--- config.mk ---
export PLATFORM = asap7
export DESIGN_NAME = fetch_1
export DESIGN_NICKNAME = d
export VERILOG_FILES = /design/src/rtl/rv32i_types.sv /design/src/rtl/btb.sv /design/src/rtl/fetch_1.sv
export SDC_FILE = /design/constraint.sdc
export NUM_CORES = 2
export LEC_CHECK = 0
export CELL_PAD_IN_SITES_DETAIL_PLACEMENT = 1
export CELL_PAD_IN_SITES_GLOBAL_PLACEMENT = 1
export CORE_ASPECT_RATIO = 1.75
export CORE_MARGIN = 1.2
export CORE_UTILIZATION = 47
export CORNER = BC
export DETAILED_ROUTE_END_ITERATION = 7
export DONT_BUFFER_PORTS = 1
export GPL_ROUTABILITY_DRIVEN = 0
export HOLD_SLACK_MARGIN = 15.0
export PLACE_DENSITY_LB_ADDON = 0.1
export SLEW_MARGIN = 20
export SYNTH_ARGS = -nofsm -noshare
export SYNTH_HDL_FRONTEND = slang
export SYNTH_SLANG_ARGS = --single-unit
--- constraint.sdc ---
# times in ps, capacitances in fF
create_clock -name clk -period 440 [get_ports clk]
set_clock_uncertainty 10 [all_clocks]
set_input_delay 44 -clock clk [delete_from_list [all_inputs] [get_ports clk]]
set_output_delay 44 -clock clk [all_outputs]
set_load 2 [all_outputs]
--- src/rtl/rv32i_types.sv ---
// Shared fetch-stage types: BTB entry layout, fetch_1 pipeline register, FSM states.
package rv32i_types;

   localparam int          BTB_DEPTH = 32;
   localparam logic [31:0] RESET_PC  = 32'h1eceb000;

   // Tag field sized for the smallest legal BTB so any power-of-two depth fits.
   localparam int BTB_TAG_W = 30;

   typedef struct packed {
      logic                 valid;
      logic [BTB_TAG_W-1:0] tag;
      logic [31:0]          target;
      logic [1:0]           counter;
   } btb_entry_t;

   typedef struct packed {
      logic        valid;
      logic [31:0] pc;
      logic        branch_pred;
   } fetch_reg_1_t;

   typedef enum logic {
      ST_RUN   = 1'b0,
      ST_DRAIN = 1'b1
   } fetch_state_e;

   function automatic logic [1:0] sat_update(input logic [1:0] ctr, input logic taken);
      logic [1:0] res;
      res = ctr;
      if (taken && ctr != 2'd3) begin
         res = ctr + 2'd1;
      end else if (!taken && ctr != 2'd0) begin
         res = ctr - 2'd1;
      end
      return res;
   endfunction

endpackage

--- src/rtl/btb.sv ---
// Direct-mapped branch target buffer with 2-bit saturating direction counters.
// Lookups read registered state only, so an update becomes visible one cycle later.
module btb #(
   parameter int DEPTH = rv32i_types::BTB_DEPTH
) (
   input  logic        clk,
   input  logic        rst,
   input  logic [31:0] lookup_pc_i,
   output logic        pred_o,
   output logic [31:0] target_o,
   input  logic        upd_valid_i,
   input  logic [31:0] upd_pc_i,
   input  logic [31:0] upd_target_i,
   input  logic        upd_taken_i
);
   import rv32i_types::*;

   localparam int IDX_W = $clog2(DEPTH);

   btb_entry_t       mem_q [DEPTH];
   logic [IDX_W-1:0] lk_idx;
   logic [IDX_W-1:0] up_idx;
   btb_entry_t       lk_e;
   btb_entry_t       up_e;
   btb_entry_t       up_d;
   logic             lk_hit;
   logic             up_hit;
   logic             up_we;
   logic             unused_lk_ctr0;

   function automatic logic [BTB_TAG_W-1:0] tag_of(input logic [31:0] pc);
      return BTB_TAG_W'(pc >> (IDX_W + 2));
   endfunction

   assign lk_idx = lookup_pc_i[IDX_W+1:2];
   assign up_idx = upd_pc_i[IDX_W+1:2];

   assign lk_e     = mem_q[lk_idx];
   assign lk_hit   = lk_e.valid && (lk_e.tag == tag_of(lookup_pc_i));
   assign pred_o   = lk_hit && lk_e.counter[1];
   assign target_o = lk_e.target;

   assign unused_lk_ctr0 = lk_e.counter[0];

   always_comb begin
      up_e   = mem_q[up_idx];
      up_hit = up_e.valid && (up_e.tag == tag_of(upd_pc_i));
      up_we  = 1'b0;
      up_d   = up_e;
      if (upd_valid_i) begin
         if (up_hit) begin
            up_we        = 1'b1;
            up_d.counter = sat_update(up_e.counter, upd_taken_i);
            if (upd_taken_i) begin
               up_d.target = upd_target_i;
            end
         end else if (upd_taken_i) begin
            // Taken miss claims the slot, starting weakly taken.
            up_we        = 1'b1;
            up_d.valid   = 1'b1;
            up_d.tag     = tag_of(upd_pc_i);
            up_d.target  = upd_target_i;
            up_d.counter = 2'd2;
         end
      end
   end

   always_ff @(posedge clk) begin
      if (rst) begin
         for (int i = 0; i < DEPTH; i++) begin
            mem_q[i] <= '0;
         end
      end else if (up_we) begin
         mem_q[up_idx] <= up_d;
      end
   end

endmodule

--- src/rtl/fetch_1.sv ---
// First fetch stage: PC generation with BTB prediction and mispredict drain.
//   state    | meaning
//   ST_RUN   | issue pc_q each unstalled cycle
//   ST_DRAIN | request flushed while in flight; wait for its response and drop it
module fetch_1 #(
   parameter int          BTB_DEPTH = rv32i_types::BTB_DEPTH,
   parameter logic [31:0] RESET_PC  = rv32i_types::RESET_PC
) (
   input  logic                      clk,
   input  logic                      rst,
   input  logic                      imem_stall,
   input  logic                      imem_resp,
   input  logic                      branch_mispredict,
   input  logic [31:0]               redirect_pc,
   input  logic                      upd_valid,
   input  logic [31:0]               upd_pc,
   input  logic [31:0]               upd_target,
   input  logic                      upd_taken,
   output logic [31:0]               imem_addr,
   output logic [3:0]                imem_rmask,
   output rv32i_types::fetch_reg_1_t fetch_1_reg
);
   import rv32i_types::*;

   fetch_state_e state_q, state_d;
   logic [31:0]  pc_q, pc_d;
   fetch_reg_1_t reg_q, reg_d;
   logic         pred;
   logic [31:0]  pred_target;
   logic [31:0]  next_pc;
   logic [3:0]   rmask;

   btb #(
      .DEPTH(BTB_DEPTH)
   ) u_btb (
      .clk         (clk),
      .rst         (rst),
      .lookup_pc_i (pc_q),
      .pred_o      (pred),
      .target_o    (pred_target),
      .upd_valid_i (upd_valid),
      .upd_pc_i    (upd_pc),
      .upd_target_i(upd_target),
      .upd_taken_i (upd_taken)
   );

   assign next_pc = pred ? pred_target : pc_q + 32'd4;

   always_comb begin
      state_d = state_q;
      pc_d    = pc_q;
      reg_d   = reg_q;
      rmask   = 4'h0;
      if (branch_mispredict) begin
         pc_d        = redirect_pc;
         reg_d.valid = 1'b0;
         if (state_q == ST_RUN && reg_q.valid && !imem_resp) begin
            state_d = ST_DRAIN;
         end
      end else if (state_q == ST_DRAIN) begin
         reg_d.valid = 1'b0;
         if (imem_resp) begin
            state_d = ST_RUN;
         end
      end else if (!imem_stall) begin
         rmask             = 4'hF;
         reg_d.valid       = 1'b1;
         reg_d.pc          = pc_q;
         reg_d.branch_pred = pred;
         pc_d              = next_pc;
      end
   end

   always_ff @(posedge clk) begin
      if (rst) begin
         state_q <= ST_RUN;
         pc_q    <= RESET_PC;
         reg_q   <= '0;
      end else begin
         state_q <= state_d;
         pc_q    <= pc_d;
         reg_q   <= reg_d;
      end
   end

   assign imem_addr   = pc_q;
   assign imem_rmask  = rst ? 4'h0 : rmask;
   assign fetch_1_reg = reg_q;

endmodule

==> qor.csv <==
stage,metric,value,unit
outcome,status,finished with violations,
outcome,failing checks,"max-slew violations, negative setup slack",
logic_synthesis,syn nets,14300,
timing,Final Cycle Share,1.23,
logic_synthesis,sequential area share after synthesis,0.348,
logic_synthesis,"Cell Area, Synth",0.00181,mm2
power,pwr/cell area,8680,mW/mm2
finish,share of cells above drive strength 1,0.421,
logic_synthesis,Mean Syn Cell Area,0.127,um2
clock_network,CTS tree,done,
clock_network,clock buffer depth,3,
logic_synthesis,Synth Flop Type,DFFHQNx1,
clock_network,htree depth,3,
power,leakage power,1670,nW
finish,design area,0.00212,mm2
floorplanning,Site Rows,303,
logic_synthesis,Yosys cell types,45,
finish,max FFs per register,2080,
finish,"most common cell after layout, fill and taps aside",DFFHQNx1,
route,ANT nets after route,0,
route,DRC,0,
logic_synthesis,cells after synthesis,14200,
route,wire per inst,4.71,um
critical_path,crit path buf inv count,7,
placed_design,DP HPWL,52.0,mm
route,Via density,9.71,
timing,Max Fclk,1840,MHz
logic_synthesis,post-synthesis sequential element count,2152,
clock_network,Clock Sinks,2152,
finish,"commonest non-fill, non-tap cells in the layout","DFFHQNx1 (2147), NAND2x1 (1619), OA21x2 (1427), OAI21x1 (1365), OA211x2 (1332)",
global_routing,largest net degree at the start of global routing,228,
critical_path,Crit Path Max Fanout,111,
critical_path,Crit path arrival time,620,ps
finish,antenna cells,0,
flow_run,Max-Cap Viols,0,
critical_path,critical path's most frequent cell,BUFx24,
clock_network,clock-pin slew on the worst setup and hold paths,14,ps
clock_network,number of CTS-inserted buffers,105,
critical_path,crit path kind,in2reg,
logic_synthesis,asr flop ratio synth,0,
floorplanning,Die X,49.3,um
floorplanning,core area,0.00383,mm2
logic_synthesis,Ys Warns,1,
floorplanning,num ports,173,
floorplanning,Die H,84.4,um
placed_design,I/O Buffers,0,
global_routing,vias in the first global route,139000,
route,drt pass-1 iters,6,
timing,max-slew violations,30,
route,Post-Route WL,78.0,mm
finish,area added between synthesis and finish,17.5,%
route,DR vias,161000,
floorplanning,Die ar.,0.00416,mm2
critical_path,"slowest stage delay, CP",71,ps
placed_design,placed cell areas,0.00191,mm2
critical_path,Setup crit start kind,input port,
floorplanning,Starting Density,0.472,
clock_network,Root Buffer,BUFx16f,
power,maximum VDD drop,6.51,mV
timing,Fin. Hold Viols,0,
clock_network,"Clk Latency, worst-skew pair",108,ps
critical_path,CP Capture Type,flip-flop,
critical_path,crit path max-delay cell type,OA211x2,
timing,RSZ-0062 raised after global routing,yes,
critical_path,Crit path max-delay family,buffers and inverters,
timing,Relative slew margins,-0.0305,
hold_path,Hold Path Class,reg2reg,
placed_design,Placed Cells,15200,
global_routing,GRT Util Overall,0.211,
timing,Setup-failing EPs final,2122,
global_routing,Overflow after GRT,0,
timing,final worst setup slack,-102,ps
critical_path,worst path cell trace,BUFx24 -> BUFx6f -> BUFx16f -> BUFx24 -> BUFx24 -> OA211x2 -> OA21x2 -> OR4x1 -> OR4x2 -> OR3x1 -> AOI211x1 -> BUFx2 -> NOR2x1 -> BUFx6f -> OA21x2,
global_routing,first-pass GRT wire length,102,mm
finish,nets,15800,
power,Tot Pwr,18.4,mW
finish,"Cell Count, Final, Fillers Out",16600,
critical_path,CP required,518,ps
route,Iter 0 DRT Violations,3310,
timing,Least-Margin Pin Slew,330,ps
timing,Period minus WS final,542,ps
[Yosys cell counts (6+ instances only)]
cell type     n  area (um2)
AND2x2      323        28.3
AND3x1      195        17.1
AND4x1       75        7.65
AND5x1        7       0.816
AO211x2      13        3.03
AO21x1      709        62.0
AO221x1      33        4.81
AO222x2      13        2.27
AO22x1       21        2.76
AO32x1      169        19.7
AO33x2        6       0.875
AOI211x1     11        1.92
AOI21x1      24        2.80
AOI221x1     12        2.45
AOI22x1      53        7.73
BUFx2      1141        83.2
BUFx3       279        24.4
BUFx4f       82        9.56
BUFx6f       84        12.2
DFFHQNx1   2152         628
INVx1      1067        46.7
NAND2x1    1638         143
NAND2x2      17        2.48
NAND3x1       7        1.12
NOR2x1      354        31.0
NOR3x1        8        1.28
OA211x2    1332         155
OA21x2     1427         146
OA221x2      11        2.57
OA22x2       28        4.08
OA31x2       10        2.19
OA33x2       12        1.75
OAI21x1    1365         159
OAI22x1     838         122
OR2x2       140        12.2
OR3x1       334        29.2
OR4x1       105        10.7
OR5x1        62        7.23
XNOR2x2      25        4.01
XOR2x2        9        1.44
[kinds of logic (layout without fill, tap and decap cells)]
group | Yosys count | after routing | share of synthesized area
and+or+nand+nor | 3265 | 3265 | 0.162
DFF | 2152 | 2152 | 0.348
AOI/OAI and AO/OA | 6089 | 6089 | 0.390
buffers and inverters | 2657 | 4261 | 0.0977
adders and majority gates | 1 | 1 | 0.0000727
xor gates and xnor gates | 34 | 34 | 0.00302
[what timing repair did]
action | 4_1_cts | 5_1_grt
hold endpoints to repair | 2002 | 0
pin swaps | 170 | 109
gates cloned | 107 | 43
setup buffers | 184 | 150
hold buffers | 730 | 0
setup endpoints to repair | 2156 | 2122
[final cells by class]
type | count | area [um2]
flip-flops and latches | 2152 | 628
well taps | 758 | 22.1
repair buffers | 2994 | 357
fillers | 25500 | 1700
clock buffers | 164 | 60.3
clock inverters | 33 | 3.35
inverters | 1070 | 47.2
multi-input cells | 9389 | 1000
[path summary, 6_finish.rpt]
kind / start / cells past startpoint / slack (ps) / end
setup / recovery: upd_pc[3] / 15 / -102 / u_btb.mem_q[21][1]
setup reg to reg: flip-flop / 11 / -58 / imem_addr[5]
hold reg to reg: u_btb.mem_q[3][34] / 1 / 25 / u_btb.mem_q[3][34]
hold / removal: u_btb.mem_q[3][34] / 1 / 25 / u_btb.mem_q[3][34]
[power breakdown]
part	switching, mW	total [mW]	internal, mW
registers	0.0688	7.50	7.43
logic	2.13	3.85	1.72
clock network	2.89	7.06	4.17
[worst reg2reg max path, stage by stage (launching register included)]
cell,delay [ps]
DFFHQNx3,60
BUFx3,28
BUFx6f,19
BUFx6f,103
AND2x2,114
AO21x1,19
OAI21x1,10
OA211x2,26
OR3x1,20
AND4x1,36
BUFx6f,19
OA31x2,26
[metal layers]
| layer | track usage | up-vias | wire, um | share of wire |
|---|---|---|---|---|
| M1 | - | 53100 | - | - |
| M2 | 0.394 | 92200 | 21900 | 0.28 |
| M3 | 0.464 | 13300 | 40200 | 0.52 |
| M4 | 0.0470 | 2194 | 8950 | 0.11 |
| M5 | 0.118 | 42 | 6830 | 0.088 |
| M6 | 0.0000593 | 22 | 26 | 0.00033 |
| M7 | 0.00170 | - | 152 | 0.0019 |
[per-stage QoR]
stage	util	TNS, ps	setup WS, ps	hold slack [ps]
after floorplan	-	0	3.83	24.2
after global routing	0.555	-112821	-72.6	26.0
after global placement	0.498	-663446	-328	25.2
after CTS	0.544	-14640	-34.4	15.0
final	0.555	-148240	-102	25.4
after detailed placement	0.498	-675244	-338	25.3
Power figures use the tool's default switching activity.
